**src/rtl/tqvp_gera_gray_reader.sv**
```systemverilog
// Debounced 4-bit Gray-code position reader with a small register file.
// Define GRAY_READER_ERRCNT_EN to implement the saturating skip-error counter at address 0x2.
module tqvp_gera_gray_reader (
  input  logic       clk,
  input  logic       rst_n,
  input  logic [7:0] ui_in,
  output logic [7:0] uo_out,
  input  logic [3:0] address,
  input  logic       data_write,
  input  logic [7:0] data_in,
  output logic [7:0] data_out
);

  function automatic logic [3:0] gray2bin(input logic [3:0] g);
    logic [3:0] b;
    b[3] = g[3];
    b[2] = g[2] ^ b[3];
    b[1] = g[1] ^ b[2];
    b[0] = g[0] ^ b[1];
    return b;
  endfunction

  logic [3:0] cand_q, cand_d;
  logic [7:0] stable_q, stable_d;
  logic [7:0] deb_q, deb_d;
  logic [3:0] gray_q, gray_d;
  logic       valid_q, valid_d;
  logic [7:0] pos_q, pos_d;
  logic       err_q, err_d;
  logic       dir_q, dir_d;

  logic [3:0] code_s;
  logic [3:0] b_old_s;
  logic [3:0] b_new_s;
  logic [3:0] delta_s;
  logic       accept_s;
  logic       skip_s;
  logic       wr_status_s;
  logic       wr_pos_s;
  logic       wr_deb_s;
  logic [7:0] errcnt_rd_s;
  logic       unused_ok_s;

  assign code_s      = ui_in[3:0];
  assign unused_ok_s = ^ui_in[7:4];
  assign b_old_s     = gray2bin(gray_q);
  assign b_new_s     = gray2bin(cand_q);
  assign delta_s     = b_new_s - b_old_s;
  assign accept_s    = (cand_q == code_s) && (stable_q == deb_q) && ((cand_q != gray_q) || !valid_q);
  assign wr_status_s = data_write && (address == 4'h0);
  assign wr_pos_s    = data_write && (address == 4'h1);
  assign wr_deb_s    = data_write && (address == 4'h3);

  // Next-state: sampling, accept/step, then register writes (writes beat steps, errors beat clears)
  always_comb begin
    cand_d   = cand_q;
    stable_d = stable_q;
    gray_d   = gray_q;
    valid_d  = valid_q;
    pos_d    = pos_q;
    err_d    = err_q;
    dir_d    = dir_q;
    deb_d    = deb_q;
    skip_s   = 1'b0;

    if (code_s != cand_q) begin
      cand_d   = code_s;
      stable_d = 8'd0;
    end else if (stable_q < deb_q) begin
      stable_d = stable_q + 8'd1;
    end else begin
      stable_d = stable_q;
    end

    if (accept_s) begin
      gray_d  = cand_q;
      valid_d = 1'b1;
      if (valid_q) begin
        case (delta_s)
          4'd1: begin
            pos_d = pos_q + 8'd1;
            dir_d = 1'b1;
          end
          4'd15: begin
            pos_d = pos_q - 8'd1;
            dir_d = 1'b0;
          end
          default: skip_s = 1'b1;
        endcase
      end else begin
        skip_s = 1'b0;
      end
    end else begin
      gray_d = gray_q;
    end

    if (wr_status_s && data_in[0]) begin
      err_d = 1'b0;
    end else begin
      err_d = err_q;
    end
    if (skip_s) begin
      err_d = 1'b1;
    end else begin
      err_d = err_d;
    end

    if (wr_pos_s) begin
      pos_d = data_in;
    end else if (wr_status_s && data_in[1]) begin
      pos_d = 8'd0;
    end else begin
      pos_d = pos_d;
    end

    if (wr_deb_s) begin
      deb_d    = data_in;
      stable_d = 8'd0;
    end else begin
      deb_d = deb_q;
    end
  end

  // State registers
  always_ff @(posedge clk or negedge rst_n) begin
    if (!rst_n) begin
      cand_q   <= 4'd0;
      stable_q <= 8'd0;
      deb_q    <= 8'h04;
      gray_q   <= 4'd0;
      valid_q  <= 1'b0;
      pos_q    <= 8'd0;
      err_q    <= 1'b0;
      dir_q    <= 1'b0;
    end else begin
      cand_q   <= cand_d;
      stable_q <= stable_d;
      deb_q    <= deb_d;
      gray_q   <= gray_d;
      valid_q  <= valid_d;
      pos_q    <= pos_d;
      err_q    <= err_d;
      dir_q    <= dir_d;
    end
  end

`ifdef GRAY_READER_ERRCNT_EN
  logic [7:0] errcnt_q, errcnt_d;

  // Counter clears first so a coincident skip still counts once
  always_comb begin
    if (wr_status_s && data_in[0]) begin
      errcnt_d = 8'd0;
    end else begin
      errcnt_d = errcnt_q;
    end
    if (skip_s && (errcnt_d != 8'hFF)) begin
      errcnt_d = errcnt_d + 8'd1;
    end else begin
      errcnt_d = errcnt_d;
    end
  end

  // Error counter register
  always_ff @(posedge clk or negedge rst_n) begin
    if (!rst_n) begin
      errcnt_q <= 8'd0;
    end else begin
      errcnt_q <= errcnt_d;
    end
  end

  assign errcnt_rd_s = errcnt_q;
`else
  assign errcnt_rd_s = 8'd0;
`endif

  // Read mux
  always_comb begin
    data_out = 8'd0;
    case (address)
      4'h0:    data_out = {err_q, dir_q, valid_q, 1'b0, b_old_s};
      4'h1:    data_out = pos_q;
      4'h2:    data_out = errcnt_rd_s;
      4'h3:    data_out = deb_q;
      default: data_out = 8'd0;
    endcase
  end

  assign uo_out = pos_q;

endmodule
```
**config.mk**
```make
export PLATFORM = asap7
export DESIGN_NAME = tqvp_gera_gray_reader
export DESIGN_NICKNAME = d
export VERILOG_FILES = /design/src/rtl/tqvp_gera_gray_reader.sv
export SDC_FILE = /design/constraint.sdc
export NUM_CORES = 1
export LEC_CHECK = 0
export BUFFER_PORTS_ARGS = -buffer_cell BUFx2_ASAP7_75t_R
export CELL_PAD_IN_SITES_DETAIL_PLACEMENT = 1
export CELL_PAD_IN_SITES_GLOBAL_PLACEMENT = 2
export CORE_ASPECT_RATIO = 0.6
export CORE_MARGIN = 0.5
export CORE_UTILIZATION = 28
export CORNER = WC
export DETAILED_ROUTE_END_ITERATION = 10
export HOLD_SLACK_MARGIN = 5.0
export PLACE_DENSITY = 0.73
export SETUP_SLACK_MARGIN = 50.0
export SYNTH_ARGS = -nofsm -noshare
export SYNTH_HDL_FRONTEND = slang
export SYNTH_SLANG_ARGS = --single-unit
export TNS_END_PERCENT = 100
```
**constraint.sdc**
```tcl
# times in ps, capacitances in fF
create_clock -name clk -period 1370 [get_ports clk]
set_input_delay 205.5 -clock clk [delete_from_list [all_inputs] [get_ports clk]]
set_output_delay 205.5 -clock clk [all_outputs]
set_load 2 [all_outputs]
```
**asap7_excerpts/config.mk**
```make
# Some lines of asap7/config.mk
# The design's config.mk overrides what is set with ?=.
export DONT_USE_CELLS          = *x1p*_ASAP7* *xp*_ASAP7*
export DONT_USE_CELLS          += SDF* ICG*
export IO_PLACER_H             ?= M4
export IO_PLACER_V             ?= M5
export PLACE_DENSITY ?= 0.60
export MIN_ROUTING_LAYER       ?= M2
export MIN_CLK_ROUTING_LAYER   ?= M4
export MAX_ROUTING_LAYER       ?= M7
```
**asap7_excerpts/tech.lef**
```lef
# Some lines of asap7/lef/asap7_tech_1x_201209.lef
LAYER M2
  TYPE ROUTING ;
  DIRECTION HORIZONTAL ;
  WIDTH 0.018 ;
  PITCH 0.045 0.036 ;
END M2
LAYER M3
  TYPE ROUTING ;
  DIRECTION VERTICAL ;
  PITCH 0.036 ;
  WIDTH 0.018 ;
END M3
LAYER M4
  TYPE ROUTING ;
  DIRECTION HORIZONTAL ;
  PITCH 0.048 ;
  WIDTH 0.024 ;
END M4
LAYER M5
  TYPE ROUTING ;
  DIRECTION VERTICAL ;
  PITCH 0.048 ;
  WIDTH 0.024 ;
END M5
LAYER M6
  TYPE ROUTING ;
  DIRECTION HORIZONTAL ;
  PITCH 0.064 ;
  WIDTH 0.032 ;
END M6
LAYER M7
  TYPE ROUTING ;
  DIRECTION VERTICAL ;
  PITCH 0.064 ;
  WIDTH 0.032 ;
  TYPE ROUTING ;
  DIRECTION VERTICAL ;
END M7
# Some lines of asap7/lef/asap7sc7p5t_28_R_1x_220121a.lef
SITE asap7sc7p5t
  CLASS CORE ;
  SIZE 0.054 BY 0.270 ;
END asap7sc7p5t
```
**asap7_excerpts/setRC.tcl**
```tcl
# Some lines of asap7/setRC.tcl
# Resistance in kohm and capacitance in fF, per um of wire. Final timing uses extracted values instead.
set_layer_rc -layer M2 -resistance 4.62311E-02 -capacitance 1.84542E-01
set_layer_rc -layer M3 -resistance 3.63251E-02 -capacitance 1.53955E-01
set_layer_rc -layer M4 -resistance 2.03083E-02 -capacitance 1.89434E-01
set_layer_rc -layer M5 -resistance 1.93005E-02 -capacitance 1.71593E-01
set_layer_rc -layer M6 -resistance 1.18619E-02 -capacitance 1.76146E-01
set_layer_rc -layer M7 -resistance 1.25311E-02 -capacitance 1.47030E-01
set_wire_rc -signal -resistance 3.23151E-02 -capacitance 1.73323E-01
set_wire_rc -clock -resistance 5.13971E-02 -capacitance 1.44549E-01
```
**asap7_excerpts/cells.lib**
```liberty
/* Excerpt of the cell library that the flow read, with its values unchanged. Cells: for some kinds
   of gate, the type with the most total area after synthesis of the first run. Some cells of the
   worst setup path after layout of the first run are included. Some of that path's arcs have their
   delay table, with only the index points near the path's slews and loads. Where several tables fit
   an arc's edges, the slowest sets its delay; tables that set no delay on this path are left out.
   The other tables are samples, cut to their first index points. All files have the units and
   conditions of the first. Other cells, attributes and tables are omitted. */
/* asap7/lib/NLDM/asap7sc7p5t_AO_RVT_SS_nldm_211120.lib.gz */
library (asap7sc7p5t_AO_RVT_SS_nldm_211120) {
  delay_model : table_lookup;
  capacitive_load_unit (1,ff);
  leakage_power_unit : "1pW";
  time_unit : "1ps";
  voltage_unit : "1V";
  nom_temperature : 100;
  nom_voltage : 0.63;
  operating_conditions (PVT_0P63V_100C) {
    process : 1;
    temperature : 100;
    voltage : 0.63;
  }
  lu_table_template (delay_template_7x7_x1) {
    variable_1 : input_net_transition;
    variable_2 : total_output_net_capacitance;
  }
  cell (AO21x1_ASAP7_75t_R) {
    area : 0.08748;
    pin (Y) {
      direction : output;
      function : "(A1 * A2) + (B)";
      max_capacitance : 46.08;
      timing () {
        related_pin : "B";
        timing_sense : positive_unate;
        timing_type : combinational;
        when : "(!A1 * A2)";
        cell_rise (delay_template_7x7_x1) {
          index_1 ("10, 20");
          index_2 ("1.44, 2.88, 5.76");
          values ( \
            "26.4092, 35.837, 54.3619", \
            "29.9268, 39.3891, 57.9067" \
          );
        }
      }
    }
    pin (A1) {
      direction : input;
      capacitance : 0.514506;
    }
    pin (A2) {
      direction : input;
      capacitance : 0.528252;
    }
    pin (B) {
      direction : input;
      capacitance : 0.529141;
    }
  }
}
/* asap7/lib/NLDM/asap7sc7p5t_INVBUF_RVT_SS_nldm_220122.lib.gz */
library (asap7sc7p5t_INVBUF_RVT_SS_nldm_211120) {
  lu_table_template (delay_template_7x7_x1) {
    variable_1 : input_net_transition;
    variable_2 : total_output_net_capacitance;
  }
  cell (INVx1_ASAP7_75t_R) {
    area : 0.04374;
    pin (Y) {
      direction : output;
      function : "!A";
      max_capacitance : 46.08;
      timing () {
        related_pin : "A";
        timing_sense : negative_unate;
        timing_type : combinational;
        cell_rise (delay_template_7x7_x1) {
          index_1 ("20, 40");
          index_2 ("0.72, 1.44");
          values ( \
            "15.21, 20.0288", \
            "20.1677, 26.8262" \
          );
        }
      }
    }
    pin (A) {
      direction : input;
      capacitance : 0.578766;
    }
  }
}
/* asap7/lib/NLDM/asap7sc7p5t_OA_RVT_SS_nldm_211120.lib.gz */
library (asap7sc7p5t_OA_RVT_SS_nldm_211120) {
  lu_table_template (delay_template_7x7_x1) {
    variable_1 : input_net_transition;
    variable_2 : total_output_net_capacitance;
  }
  cell (OA21x2_ASAP7_75t_R) {
    area : 0.10206;
    leakage_power () {
      value : 2495.68;
    }
    pin (Y) {
      direction : output;
      function : "(A1 * B) + (A2 * B)";
      max_capacitance : 92.16;
    }
    pin (A1) {
      direction : input;
      capacitance : 0.513005;
    }
    pin (A2) {
      direction : input;
      capacitance : 0.542924;
    }
    pin (B) {
      direction : input;
      capacitance : 0.531608;
    }
  }
  cell (OA31x2_ASAP7_75t_R) {
    area : 0.2187;
    pin (Y) {
      direction : output;
      function : "(A1 * B1) + (A2 * B1) + (A3 * B1)";
      max_capacitance : 92.16;
      timing () {
        related_pin : "B1";
        timing_sense : positive_unate;
        timing_type : combinational;
        when : "(A1 * !A2 * !A3)";
        cell_rise (delay_template_7x7_x1) {
          index_1 ("5, 10, 20, 40");
          index_2 ("1.44, 2.88, 5.76");
          values ( \
            "40.015, 46.3614, 57.076", \
            "41.4712, 47.8274, 58.5283", \
            "44.1322, 50.5029, 61.2052", \
            "49.4145, 55.7572, 66.4753" \
          );
        }
      }
    }
    pin (A1) {
      direction : input;
      capacitance : 0.82115;
    }
    pin (A2) {
      direction : input;
      capacitance : 0.825409;
    }
    pin (A3) {
      direction : input;
      capacitance : 1.00409;
    }
    pin (B1) {
      direction : input;
      capacitance : 0.466158;
    }
  }
}
/* asap7/lib/NLDM/asap7sc7p5t_SEQ_RVT_SS_nldm_220123.lib */
library (asap7sc7p5t_SEQ_RVT_SS_nldm_220123) {
  lu_table_template (delay_template_7x7) {
    variable_1 : input_net_transition;
    variable_2 : total_output_net_capacitance;
  }
  power_lut_template (passive_power_template_7x1) {
    variable_1 : input_transition_time;
  }
  cell (DFFASRHQNx1_ASAP7_75t_R) {
    area : 0.37908;
    leakage_power () {
      value : 4004.39;
    }
    pin (QN) {
      direction : output;
      function : "IQN";
      max_capacitance : 46.08;
      timing () {
        related_pin : "CLK";
        timing_sense : non_unate;
        timing_type : rising_edge;
        cell_fall (delay_template_7x7) {
          index_1 ("20, 40, 80");
          index_2 ("2.88, 5.76");
          values ( \
            "109.433, 129.978", \
            "116.347, 136.878", \
            "127.4, 147.952" \
          );
        }
      }
    }
    pin (CLK) {
      direction : input;
      capacitance : 0.433982;
      internal_power () {
        when : "(!D * !RESETN * !SETN * !QN)";
        rise_power (passive_power_template_7x1) {
          index_1 ("5, 10, 20");
          values ( \
            "0.212268, 0.210696, 0.208206" \
          );
        }
      }
    }
    pin (D) {
      direction : input;
      capacitance : 0.527811;
    }
    pin (RESETN) {
      direction : input;
      capacitance : 0.704025;
    }
    pin (SETN) {
      direction : input;
      capacitance : 1.02641;
    }
    ff (IQN,IQNN) {
      clear : "!SETN";
      clocked_on : "CLK";
      next_state : "!D";
      preset : "!RESETN";
    }
  }
}
/* asap7/lib/NLDM/asap7sc7p5t_SIMPLE_RVT_SS_nldm_211120.lib.gz */
library (asap7sc7p5t_SIMPLE_RVT_SS_nldm_211120) {
  lu_table_template (delay_template_7x7_x1) {
    variable_1 : input_net_transition;
    variable_2 : total_output_net_capacitance;
  }
  power_lut_template (power_template_7x7_x1) {
    variable_1 : input_transition_time;
    variable_2 : total_output_net_capacitance;
  }
  cell (AND2x4_ASAP7_75t_R) {
    area : 0.1458;
    pin (Y) {
      direction : output;
      function : "(A * B)";
      max_capacitance : 184.32;
      timing () {
        related_pin : "A";
        timing_sense : positive_unate;
        timing_type : combinational;
        cell_fall (delay_template_7x7_x1) {
          index_1 ("20, 40, 80");
          index_2 ("2.88, 5.76, 11.52");
          values ( \
            "33.8165, 38.4801, 46.4199", \
            "41.166, 45.7894, 53.7064", \
            "52.9337, 57.8123, 65.9665" \
          );
        }
      }
    }
    pin (A) {
      direction : input;
      capacitance : 0.952813;
    }
    pin (B) {
      direction : input;
      capacitance : 0.914873;
    }
  }
  cell (OR3x1_ASAP7_75t_R) {
    area : 0.08748;
    pin (Y) {
      direction : output;
      function : "(A) + (B) + (C)";
      max_capacitance : 46.08;
      timing () {
        related_pin : "C";
        timing_sense : positive_unate;
        timing_type : combinational;
        cell_fall (delay_template_7x7_x1) {
          index_1 ("20, 40");
          index_2 ("2.88, 5.76");
          values ( \
            "60.8392, 76.32", \
            "64.4735, 79.9924" \
          );
        }
      }
    }
    pin (A) {
      direction : input;
      capacitance : 0.549179;
    }
    pin (B) {
      direction : input;
      capacitance : 0.510903;
    }
    pin (C) {
      direction : input;
      capacitance : 0.511424;
    }
  }
  cell (XNOR2x2_ASAP7_75t_R) {
    area : 0.16038;
    leakage_power () {
      value : 3279.96;
    }
    pin (Y) {
      direction : output;
      function : "(A * B) + (!A * !B)";
      max_capacitance : 92.16;
      timing () {
        related_pin : "A";
        timing_sense : negative_unate;
        timing_type : combinational;
        when : "!B";
        cell_fall (delay_template_7x7_x1) {
          index_1 ("40, 80, 160");
          index_2 ("1.44, 2.88, 5.76, 11.52");
          values ( \
            "62.1239, 67.681, 76.6786, 92.1107", \
            "70.9354, 76.5282, 85.5282, 100.951", \
            "83.8612, 89.4026, 98.4174, 113.812" \
          );
        }
      }
      internal_power () {
        related_pin : "B";
        when : "!A";
        rise_power (power_template_7x7_x1) {
          index_1 ("5, 10, 20");
          index_2 ("1.44, 2.88, 5.76");
          values ( \
            "0.379542, 0.384957, 0.390199", \
            "0.376069, 0.38137, 0.386632", \
            "0.372643, 0.377975, 0.383263" \
          );
        }
      }
    }
    pin (A) {
      direction : input;
      capacitance : 0.902191;
    }
    pin (B) {
      direction : input;
      capacitance : 0.858791;
    }
  }
}
```
[Word level (Yosys, flattened, before mapping)]
Index checks and enable logic that the tools add are counted.
Storage, ports and cells
  flip-flop bits (word level): 35
  output and inout bits: 16
Operators by class
  reduce and logical (&&, ||, !) cells: 19
  equal/unequal tests: 8
  add/sub/neg operators: 4
  bitwise operators: 6
  mux-type cells: 15
  magnitude comparators: 1
Operator list (count)
  8-bit two-way mux: 7
  8-bit case mux with 3 select lines: 1
  8-bit by 1-bit adder with 8-bit output, second input constant: 2
  8-bit case mux with 2 select lines: 1
  3-bit nonzero test: 3
  4-bit by 1-bit == test with 1-bit output, second input constant: 2
  8-bit == test: 1
  8-bit less-than comparator: 1
  4-bit inequality test: 2
  8-bit by 1-bit subtractor with 8-bit output, second input constant: 1
  1-bit logical AND: 7
  3-bit AND reduction: 2
  1-bit XOR: 6
  1-bit two-way mux: 5
  4-bit by 2-bit == test with 1-bit output, second input constant: 1
  4-bit == test: 1
  4-bit == test, second input constant: 1
  4-bit logical NOT: 1
  2-bit nonzero test: 2
  4-bit nonzero test: 1
  4-bit subtractor: 1
  1-bit case mux with 2 select lines: 1
  2-bit OR reduction: 1
  1-bit logical NOT: 1
  1-bit logical OR: 1

[Longest topological paths before layout]
Gate-level depths: netlist of the first run.
  depth in word-level cells: 10
  depth in mapped cells: 18

[Worst setup path before layout of the first run]
OpenSTA, ideal clock, no wires.
  kind: register to register
  start point: register gray_q[2]
  end point: register pos_q[6], in the netlist uo_out[6]
  stages on the path, launching flop included: 18
  setup slack: 457.5 ps
  setup time: 33.3 ps
  arrival: 879.3 ps
  buffers on the path: 2
  path through: DFFASRHQNx1 > XNOR2x1 > XNOR2x2 > AND2x4 > FAx1 > XNOR2x2 > OR3x1 > OR3x2 > INVx4 > BUFx12f > FAx1 > OR5x1 > INVx1 > OA31x2 > AO21x1 > AO32x1 > AO32x1 > BUFx2
On the way
  longest elaborated chain between the ends: 10
  elaborated cells between the ends (all ways): 17
RTL lines
  from (decl): line 26  | logic [3:0] gray_q, gray_d;
  from (signal assigned): line 139  | gray_q <= gray_d;
  1-bit XOR: line 17  | b[2] = g[2] ^ b[3];
  1-bit XOR: line 18  | b[1] = g[1] ^ b[2];
  1-bit XOR: line 19  | b[0] = g[0] ^ b[1];
  4-bit subtractor: line 48  | assign delta_s = b_new_s - b_old_s;
  4-bit == test or 4-bit by 1-bit == test with 1-bit output (tied branches): line 79  | case (delta_s)
  8-bit case mux with 2 select lines: line 79
  8-bit two-way mux: line 78  | if (valid_q) begin
  8-bit two-way mux: line 75  | if (accept_s) begin
  8-bit two-way mux: line 110  | end else if (wr_status_s && data_in[1]) begin
  8-bit two-way mux: line 108  | if (wr_pos_s) begin
  to (signal assigned): line 141  | pos_q <= pos_d;
  to (decl): line 28  | logic [7:0] pos_q, pos_d;
Several ways; a longest one is shown, not always the timed one. The select of a mux whose other input is x is not followed.
A chain may end at the register's enable or synchronous reset.

[Final worst setup path of the first run]
  start point: register gray_q[3]
  end point: register pos_q[6], in the netlist uo_out[6]
Same word-level chain as after synthesis.

[The excerpt's cells in the synthesized netlist of the first run]
Cells by type
  DFFASRHQNx1: count 35, total area 13.268 um^2
  XNOR2x2: count 20, total area 3.208 um^2
  OA21x2: count 21, total area 2.143 um^2
  INVx1: count 42, total area 1.837 um^2
  AO21x1: count 20, total area 1.750 um^2
  OR3x1: count 7, total area 0.612 um^2
  OA31x2: count 2, total area 0.437 um^2
  AND2x4: count 1, total area 0.146 um^2
  other types (37): count 150, total area 17.438 um^2
  total: count 298, total area 40.839 um^2

[Slew, load and delay along the final worst setup path of the first run]
Extracted parasitics: loads include the wires, and delays are computed at the effective capacitance, not at the whole load.
Launch
  kind: register to register
  clock arrival at the launching flip-flop: 78.3 ps
Arc by arc
  DFFASRHQNx1: timing arc CLK to QN, edges rise to fall, input wire delay 0.0 ps, input transition 30.7 ps, fanout 5, output load 5.69 fF, arc delay 132.7 ps, arrival at the output 211.1 ps
  XNOR2x1: timing arc B to Y, edges fall to rise, input wire delay 0.7 ps, input transition 88.3 ps, fanout 7, output load 7.04 fF, arc delay 75.7 ps, arrival at the output 287.4 ps
  XNOR2x2: timing arc A to Y, edges rise to fall, input wire delay 1.3 ps, input transition 119.9 ps, fanout 4, output load 4.49 fF, arc delay 87.8 ps, arrival at the output 376.5 ps
  AND2x4: timing arc A to Y, edges fall to fall, input wire delay 0.4 ps, input transition 36.6 ps, fanout 4, output load 3.47 fF, arc delay 40.8 ps, arrival at the output 417.7 ps
  FAx1: timing arc CI to CON, edges fall to rise, input wire delay 0.2 ps, input transition 16.8 ps, fanout 1, output load 1.03 fF, arc delay 35.3 ps, arrival at the output 453.1 ps
  XNOR2x2: timing arc A to Y, edges rise to fall, input wire delay 0.1 ps, input transition 61.9 ps, fanout 4, output load 2.16 fF, arc delay 69.6 ps, arrival at the output 522.9 ps
  OR3x1: timing arc C to Y, edges fall to fall, input wire delay 0.2 ps, input transition 22.8 ps, fanout 4, output load 3.79 fF, arc delay 65.8 ps, arrival at the output 588.9 ps
  OR3x2: timing arc B to Y, edges fall to fall, input wire delay 0.9 ps, input transition 51.1 ps, fanout 3, output load 4.15 fF, arc delay 73.7 ps, arrival at the output 663.5 ps
  INVx4: timing arc A to Y, edges fall to rise, input wire delay 0.6 ps, input transition 38.8 ps, fanout 14, output load 14.60 fF, arc delay 39.2 ps, arrival at the output 703.3 ps
  FAx1: timing arc CI to CON, edges rise to fall, input wire delay 3.1 ps, input transition 62.7 ps, fanout 5, output load 4.25 fF, arc delay 70.9 ps, arrival at the output 777.4 ps
  OR5x1: timing arc E to Y, edges fall to fall, input wire delay 0.6 ps, input transition 102.7 ps, fanout 1, output load 0.78 fF, arc delay 84.3 ps, arrival at the output 862.2 ps
  INVx1: timing arc A to Y, edges fall to rise, input wire delay 0.1 ps, input transition 27.7 ps, fanout 1, output load 0.53 fF, arc delay 15.7 ps, arrival at the output 878.0 ps
  OA31x2: timing arc B1 to Y, edges rise to rise, input wire delay 0.0 ps, input transition 16.7 ps, fanout 1, output load 0.76 fF, arc delay 40.2 ps, arrival at the output 918.2 ps
  AO21x1: timing arc B to Y, edges rise to rise, input wire delay 0.1 ps, input transition 17.7 ps, fanout 2, output load 1.86 fF, arc delay 31.8 ps, arrival at the output 950.1 ps
  AO32x1: timing arc A3 to Y, edges rise to rise, input wire delay 0.3 ps, input transition 34.4 ps, fanout 1, output load 0.53 fF, arc delay 37.9 ps, arrival at the output 988.2 ps
  AO32x1: timing arc B1 to Y, edges rise to rise, input wire delay 0.1 ps, input transition 20.5 ps, fanout 1, output load 0.73 fF, arc delay 37.9 ps, arrival at the output 1026.2 ps
At the end point
  arrival: 1026.2 ps
  required time: 1425.6 ps
  setup slack: 399.3 ps

==> results_dict.tcl, run 1 <==
set metrics [dict create \
    critPathLaunchType "register" \
    fin_tns_setup_ps 0 \
    seq_area_frac_synth_pct 32.49 \
    hold_buffers 0 \
    p_total_mw 0.08159 \
    post-route-period-util_pct 70.85 \
    slowest_stage "DFFASRHQNx1" \
    initial_utilization_pct 28.70 \
    critPathCaptureType "register" \
    cts_setup_buffers 0 \
    drive_gt1_share_pct 34.56 \
    yosysWarnings 1 \
    dr.first_iter.drc_count 89 \
    outcome "finished clean" \
    wl_m2_um 498 \
    setup_violations 0 \
    ys_ff_latch 35 \
    max_stage_delay_ps 133 \
    dp_hpwl_um 779.6 \
    vias 3121 \
    min_path_type "register to register" \
    setup_slack_ps 399.3 \
    grt_max_degree 21 \
    cp.arrival_ps 1026 \
    portBuffers 34 \
    cts_tree "built" \
    endpoint "uo_out[6]" \
    die_x_um 16.59 \
    gp_congestion 0.5521 \
    die_y_um 10.36 \
    cts_root_buffer "BUFx4" \
    synthToLayoutAreaGrowth_pct 11.24 \
    worst_slew_pin_slew_ps 152.6 \
    routed_via_density 7.413 \
    rsz0062_at_grt "no" \
    slew-limit-headroom_pct 52.30 \
    fin_crit_ps 970.7 \
    core_area_um2 142.3 \
    m3_length_um 383 \
    die_area_um2 171.8 \
    path_class "register to register" \
    wl_um 993 \
    power.leakage_nw 460.5 \
    rows 34 \
    clk_pin_slew_ps 32 \
    clock-skew-final_ps 6.317 \
    synth_cell_type_count 45 \
    antenna_left 0 \
    synthTopCellsByArea "DFFASRHQNx1 (32%), XNOR2x2 (7.9%), OA21x2 (5.2%), INVx1 (4.5%), AO21x1 (4.3%)" \
    cts_resized 0 \
    clock_path_buffers 2 \
    avgSynthCellArea_um2 0.1370 \
    timing.fmax_ghz 1.030 \
    grtUsageTotal_pct 7.039 \
    reg2reg_to "uo_out[6]" \
    dr.pass1.iters 3 \
    crit_start "gray_q[3]" \
    grt_pass1_vias 2750 \
    dpl_worst_slack_ps 408.3 \
    drc 0 \
    cp_max_fo 14 \
    drv_cap 0 \
    cts-buffers-inserted 5 \
    r2r_cells 15 \
    required_ps 1426 \
    syn_area_um2 40.84 \
    placed_cells 413 \
    hold_viol 0 \
    clk_latency_ps 81 \
    reg2reg_slack_ps 399 \
    grt_pass1_wl_um 1515 \
    m4_length_um 100 \
    rr_startpoint "gray_q[3]" \
    cts.sinks 35 \
    htreeDepth 2 \
    syn_inst 298 \
    wire_per_inst_um 2.359 \
    synth_largest_area_cell "DFFASRHQNx1" \
    overflow 0 \
    antenna_cells 0 \
    crit_chain "XNOR2x1 > XNOR2x2 > AND2x4 > FAx1 > XNOR2x2 > OR3x1 > OR3x2 > INVx4 > FAx1 > OR5x1 > INVx1 > OA31x2 > AO21x1 > AO32x1 > AO32x1" \
    vdd_drop_max_mv 0.4741 \
    fin_nets 377 \
    powerDensity_nw_per_um2 1796 \
    slew_violations 0 \
    synth_top_cell_area_share_pct 32.49 \
    fin_cells 421 \
    io_pins 39 \
]
## layout by cell type, fill, tap and decap left out, types with 9 or more instances in the layout
master and instances:
BUFx2 36, OR4x1 10, DFFASRHQNx1 35, AND3x1 14
AO21x1 20, OA21x2 21, AO32x1 9, INVx1 42
NAND2x1 15, TIEHIx1 35, XNOR2x2 20
## state kept, by name, indices dropped and copies added, names as in the netlist
| register | flops |
|---|---|
| valid_q | 1 |
| uo_out | 8 |
| deb_q | 8 |
| err_q | 1 |
| cand_q | 4 |
| dir_q | 1 |
| gray_q | 4 |
| stable_q | 8 |
## synthesized netlist by cell type, drive strengths merged
| cell | number |
|---|---|
| OA211 | 7 |
| FA | 2 |
| AO21 | 20 |
| MAJ | 1 |
| OR4 | 12 |
| XOR2 | 5 |
| AND2 | 7 |
| AO32 | 9 |
| AOI211 | 2 |
| AO222 | 1 |
| TIEHI | 1 |
| NOR2 | 7 |
| NAND2 | 15 |
| OR3 | 8 |
| AO31 | 1 |
| OR5 | 3 |
| XNOR2 | 22 |
| AO22 | 7 |
| INV | 44 |
| NOR3 | 1 |
| AO211 | 1 |
| DFFASRHQN | 35 |
| AOI21 | 7 |
| AND4 | 4 |
| OA31 | 2 |
| AND3 | 14 |
| OA21 | 21 |
| NAND3 | 3 |
| OAI21 | 4 |
| AO221 | 4 |
| OA222 | 6 |
| BUF | 22 |
## critical path, delay by kind of cell, from the launching register on
family                   cells  cell delay (ps)
flip-flops                   1              133
AND/OR/NAND/NOR              4              265
buffers and inverters        2               55
adder cells (fa/ha/maj)      2              106
AO/OA/AOI/OAI                4              148
XOR/XNOR                     3              233
## cells by family (layout without fill, tap and decap cells)
kind of cell,after synthesis,count (layout),synth area share (%)
compound gates,92,92,26.99
buf+inv,66,87,10.64
xor+xnor,27,27,10.67
other cells,1,35,0.1071
simple gates,74,74,17.78
fa+ha+maj,3,3,1.321
flops,35,35,32.49
## power breakdown
part	leakage [nW]	internal (mW)	switching, mW
Clock	15.8	0.00953	0.00834
Combinational	362	0.0174	0.0171
Sequential	82.7	0.0230	0.00580
Total	461	0.0499	0.0313
## cell type report
| cell class | count | area [um2] |
|---|---|---|
| tie | 35 | 1.531 |
| multi-input combinational | 196 | 23.18 |
| sequential | 35 | 13.27 |
| clock buffer | 8 | 0.9331 |
| timing repair buffer | 35 | 2.552 |
| inverter | 44 | 1.983 |
| tap | 68 | 1.983 |
| fill | 791 | 96.84 |
## routing by layer
layer / track usage (%) / share of wire, % / vias up
M5: 0.8155 / 1.0 / 0
M3: 10.92 / 39 / 186
M4: 2.391 / 10 / 20
M7: 0 / 0 / -
M1: - / - / 1118
M2: 20.51 / 50 / 1797
M6: 0 / 0 / 0
## how the worst min path moves through the flow
stage	slack, ps	cells after the start	end	start
global route	101	1	valid_q	valid_q
finish	98	1	valid_q	valid_q
floorplan	86	1	valid_q	valid_q
CTS	98	1	valid_q	valid_q
detailed placement	97	1	valid_q	valid_q
global placement	95	1	valid_q	valid_q
## per-stage QoR
stage          hold WS, ps  utilization (%)  instance area, um2
3_3_place_gp         95.20            31.28               44.50
6_report             98.30            31.93               45.43
5_1_grt              101.4            31.93               45.43
4_1_cts              98.07            31.93               45.43
3_5_place_dp         97.41            31.28               44.50
2_1_floorplan        85.63                -               42.33
Note: power is estimated with default switching activity, not from simulation.
==> inputs of run 2 (changes only) <==
clock period = 937 ps   (was 1370 ps; I/O delays follow)
==> run 2 against run 1 <==
Non-clock buffer count rose by 11. Sequential cell count did not move. Clock power rose by 43%. Clock skew fell by 0.20 ps. Maximum frequency rose by 13%. Critical endpoint unchanged. Largest power group unchanged.
==> results_dict.tcl, run 2 (synthesized netlist as in run 1, its figures left out) <==
set metrics [dict create \
    nFillCells 822 \
    cts.sinks 35 \
    postLayoutCoreUtil_pct 32.50 \
    die_x_um 16.59 \
    layout_commonest_cell "BUFx2" \
    antenna_left 0 \
    required_ps 991 \
    p_switching_mw 0.04563 \
    placed_area_um2 45.01 \
    min_path_type "primary input to register" \
    clk_pin_slew_ps 34 \
    drv_cap 0 \
    power.internal_mw 0.07357 \
    hold_buffers 0 \
    wire_per_inst_um 2.319 \
    grt_max_degree 21 \
    power.leakage_nw 475.2 \
    setup_violations 0 \
    slew-limit-headroom_pct 54.10 \
    critPathLaunchType "register" \
    clockPowerShare_pct 21.4 \
    design_area_um2 46.23 \
    sequentialPowerShare_pct 35.0 \
    portBuffers 34 \
    io_pins 39 \
    fin_tns_setup_ps 0 \
    crit_start "gray_q[0]" \
    dr.pass1.iters 4 \
    fin_cells 432 \
    cts_resized 0 \
    p_total_mw 0.1197 \
    clock_path_buffers 2 \
    grt_pass1_vias 2863 \
    powerDensity_nw_per_um2 2589 \
    antenna_cells 0 \
    crit_chain "XOR2x2 > XNOR2x2 > AND2x4 > FAx1 > XNOR2x2 > OR3x1 > OR3x2 > INVx4 > FAx1 > OR5x1 > INVx1 > OA31x2 > AO21x1 > AO32x1 > AO32x1" \
    dpl_worst_slack_ps 63.04 \
    drc 0 \
    vdd_drop_max_mv 0.6186 \
    vias 3154 \
    hold_ws_ps 60.05 \
    p_sw_share_pct 38.13 \
    dp_hpwl_um 805.7 \
    clk_latency_ps 81 \
    rows 34 \
    timing.fmax_ghz 1.159 \
    routed_via_density 7.301 \
    wl_um 1002 \
    cts_root_buffer "BUFx4" \
    core_area_um2 142.3 \
    cts-buffers-inserted 5 \
    post-route-period-util_pct 92.06 \
    hold_viol 0 \
    grt_pass1_wl_um 1552 \
    fin_crit_ps 862.6 \
    die_area_um2 171.8 \
    worst_slew_pin_slew_ps 146.9 \
    cts_setup_buffers 0 \
    slowest_stage "DFFASRHQNx1" \
    drive_gt1_share_pct 36.54 \
    cts_tree "built" \
    setup_slack_ps 74.40 \
    critPathCaptureType "register" \
    slew_violations 0 \
    cp.arrival_ps 916 \
    gp_congestion 0.5600 \
    max_stage_delay_ps 113 \
    dr.first_iter.drc_count 92 \
    clock-skew-final_ps 6.115 \
    overflow 0 \
    die_y_um 10.36 \
    placed_cells 420 \
    combPwrFrac_pct 43.6 \
    grtUsageTotal_pct 7.101 \
    hp-start "ui_in[2]" \
    rsz0062_at_grt "no" \
    mostFrequentLayoutCells "BUFx2 (47), INVx1 (42), DFFASRHQNx1 (35), TIEHIx1 (35), OA21x2 (21)" \
    fin_nets 388 \
    synthToLayoutAreaGrowth_pct 13.21 \
    outcome "finished clean" \
    rr_startpoint "gray_q[0]" \
    cp_max_fo 5 \
    htreeDepth 2 \
    path_class "register to register" \
    initial_utilization_pct 28.70 \
]
run 2: power groups by stage:
stage                     Combinational [mW]  Sequential (mW)  Clock (mW)
after CTS                             0.0517           0.0417      0.0262
after global routing                  0.0549           0.0422      0.0272
after global placement                0.0511           0.0425           0
after detailed placement              0.0515           0.0425           0
final                                 0.0522           0.0419      0.0256
after floorplan                       0.0475           0.0385           0
run 2: final timing paths:
check                              end  slack [ps]  cells after the start
max in group asynchronous     deb_q[2]         693                      2
hold reg to reg                valid_q         101                      1
min in group asynchronous  stable_q[5]          65                      1
hold / removal               cand_q[2]          60                      1
setup reg to reg             uo_out[6]          74                     15
setup / recovery             uo_out[6]          74                     15
run 2: final cells by class:
cell class / instances / area, um2 / share of cell area [%]
clock buffer: 8 / 0.9331 / 2.018
inverter: 44 / 1.983 / 4.289
multi-input combinational: 196 / 23.18 / 50.14
sequential: 35 / 13.27 / 28.70
tap: 68 / 1.983 / 4.289
tie: 35 / 1.531 / 3.311
timing repair buffer: 46 / 3.353 / 7.253
run 2: worst max-delay path, delay by kind of cell, from the launching register on:
kind,cells,cell delay (ps)
flip-flops,1,113
buffers and inverters,2,33
AO/OA/AOI/OAI,4,149
AND/OR/NAND/NOR,4,255
XOR/XNOR,3,196
adder cells (fa/ha/maj),2,85
run 2: per-layer routing:
layer  wire (um)  vias to the layer above  GRT usage [%]
M6             0                        0              0
M4            78                       17          2.165
M7             0                        -              0
M5             7                        0         0.5997
M3           396                      163          11.19
M1             -                     1140              -
M2           519                     1834          20.92
==> inputs of run 3 (changes only) <==
--- a/config.mk
+++ b/config.mk
@@ -17,4 +17,5 @@
 export PLACE_DENSITY = 0.73
 export SETUP_SLACK_MARGIN = 50.0
+export SKIP_LAST_GASP = 1
 export SYNTH_ARGS = -nofsm -noshare
 export SYNTH_HDL_FRONTEND = slang
==> constraint.sdc (replaced) <==
# times in ps, capacitances in fF
create_clock -name clk -period 937 [get_ports clk]
set_input_delay 187.4 -clock clk [delete_from_list [all_inputs] [get_ports clk]]
set_output_delay 187.4 -clock clk [all_outputs]
set_load 2 [all_outputs]
==> run 3 against run 2 <==
Clock power about the same. Global-route usage barely moved. Core utilization grew 0.10 points. Non-clock buffer count up 2. Sequential share of layout area shrank 0.090 points. Worst hold slack better by 39 ps. Critical path type unchanged.
==> results_dict.tcl, run 3 (synthesized netlist as in run 1, its figures left out) <==
set metrics [dict create \
    die_area_um2 171.8 \
    slew-limit-headroom_pct 53.35 \
    power.leakage_nw 479.0 \
    placed_area_um2 45.01 \
    wire_per_inst_um 2.318 \
    cp_max_fo 5 \
    clock_path_buffers 2 \
    grt_pass1_wl_um 1554 \
    critPathLaunchType "register" \
    timing.fmax_ghz 1.166 \
    cts.sinks 35 \
    nFillCells 816 \
    clk_latency_ps 80 \
    max_stage_delay_ps 107 \
    cts-buffers-inserted 5 \
    slowest_stage "DFFASRHQNx1" \
    rows 34 \
    dr.pass1.iters 4 \
    crit_chain "XOR2x2 > XNOR2x2 > AND2x4 > FAx1 > XNOR2x2 > OR3x1 > OR3x2 > INVx4 > FAx1 > OR5x1 > INVx1 > OA31x2 > AO21x1 > AO32x1 > AO32x1" \
    cp_num_buf_inv 2 \
    routed_via_density 7.274 \
    gp_congestion 0.5604 \
    required_ps 990 \
    rsz0062_at_grt "no" \
    drv_cap 0 \
    grtUsageTotal_pct 7.118 \
    clk_pin_slew_ps 33 \
    drive_gt1_share_pct 36.89 \
    path_class "register to register" \
    vdd_drop_max_mv 0.6204 \
    antenna_left 0 \
    overflow 0 \
    fin_crit_ps 857.3 \
    core_area_um2 142.3 \
    fin_tns_setup_ps 0 \
    fin_nets 390 \
    portBuffers 34 \
    drc 0 \
    mostFrequentLayoutCells "BUFx2 (49), INVx1 (42), DFFASRHQNx1 (35), TIEHIx1 (35), OA21x2 (21)" \
    hold_viol 0 \
    critPathCaptureType "register" \
    dp_hpwl_um 799.9 \
    grt_pass1_vias 2802 \
    vias 3157 \
    dr.first_iter.drc_count 91 \
    die_x_um 16.59 \
    initial_utilization_pct 28.70 \
    layout_commonest_cell "BUFx2" \
    worst_slew_pin_slew_ps 149.3 \
    wl_um 1006 \
    path_delay_family "simple AND/OR/NAND/NOR gates" \
    synthToLayoutAreaGrowth_pct 13.57 \
    die_y_um 10.36 \
    setup_violations 0 \
    powerDensity_nw_per_um2 2581 \
    design_area_um2 46.38 \
    post-route-period-util_pct 91.49 \
    p_total_mw 0.1197 \
    cts_resized 0 \
    clock-skew-final_ps 5.711 \
    antenna_cells 0 \
    htreeDepth 2 \
    io_pins 39 \
    cts_tree "built" \
    cp.arrival_ps 910 \
    slew_violations 0 \
    outcome "finished clean" \
    grt_max_degree 21 \
    min_path_type "register to register" \
    cts_root_buffer "BUFx4" \
]
## run 3: what timing repair did
action / 4_1_cts / 5_1_grt
hold buffers: 0 / 0
endpoints found under the setup margin: 0 / 1
setup buffers: 0 / 6
## run 3: layer usage
| layer | vias to the layer above | global-route usage (%) | wire, um |
|---|---|---|---|
| M1 | 1144 | - | - |
| M2 | 1814 | 21.02 | 501 |
| M3 | 182 | 10.99 | 398 |
| M4 | 17 | 2.278 | 97 |
| M5 | 0 | 0.7436 | 8 |
| M6 | 0 | 0 | 0 |
| M7 | - | 0 | 0 |
## run 3: power breakdown
group	leakage [nW]	internal, mW	total [mW]	switching (mW)
clock network	15.8	0.0139	0.0257	0.0118
registers	82.7	0.0336	0.0417	0.00808
logic	381	0.0261	0.0522	0.0257
total	479	0.0736	0.120	0.0456
## run 3: layout make-up
class                           instances  area, um2  area share, %
Tie cell                               35      1.531          3.301
Multi-Input combinational cell        196      23.18          49.98
Inverter                               44      1.983          4.275
Tap cell                               68      1.983          4.275
Clock buffer                            8     0.9331          2.012
Sequential cell                        35      13.27          28.61
Timing Repair Buffer                   48      3.499          7.545
## run 3: final timing paths
kind,start,endpoint,slack [ps],cells after the start
min in group asynchronous,rst_n,stable_q[4],113,1
worst max-delay path,gray_q[0],uo_out[6],80,15
worst min register to register,valid_q,valid_q,99,1
worst max register to register,gray_q[0],uo_out[6],80,15
worst min-delay path,valid_q,valid_q,99,1
max in group asynchronous,rst_n,deb_q[2],641,2
## run 3: stage by stage
stage               utilization, %  std cells  setup slack (ps)  hold WS (ps)
floorplan                        -        332             34.42         85.63
global placement             31.64        420             66.31         97.39
detailed placement           31.64        420             63.74         98.12
CTS                          32.29        428             59.18         98.34
global route                 32.60        434             55.69         102.5
finish                       32.60        434             79.71         99.23
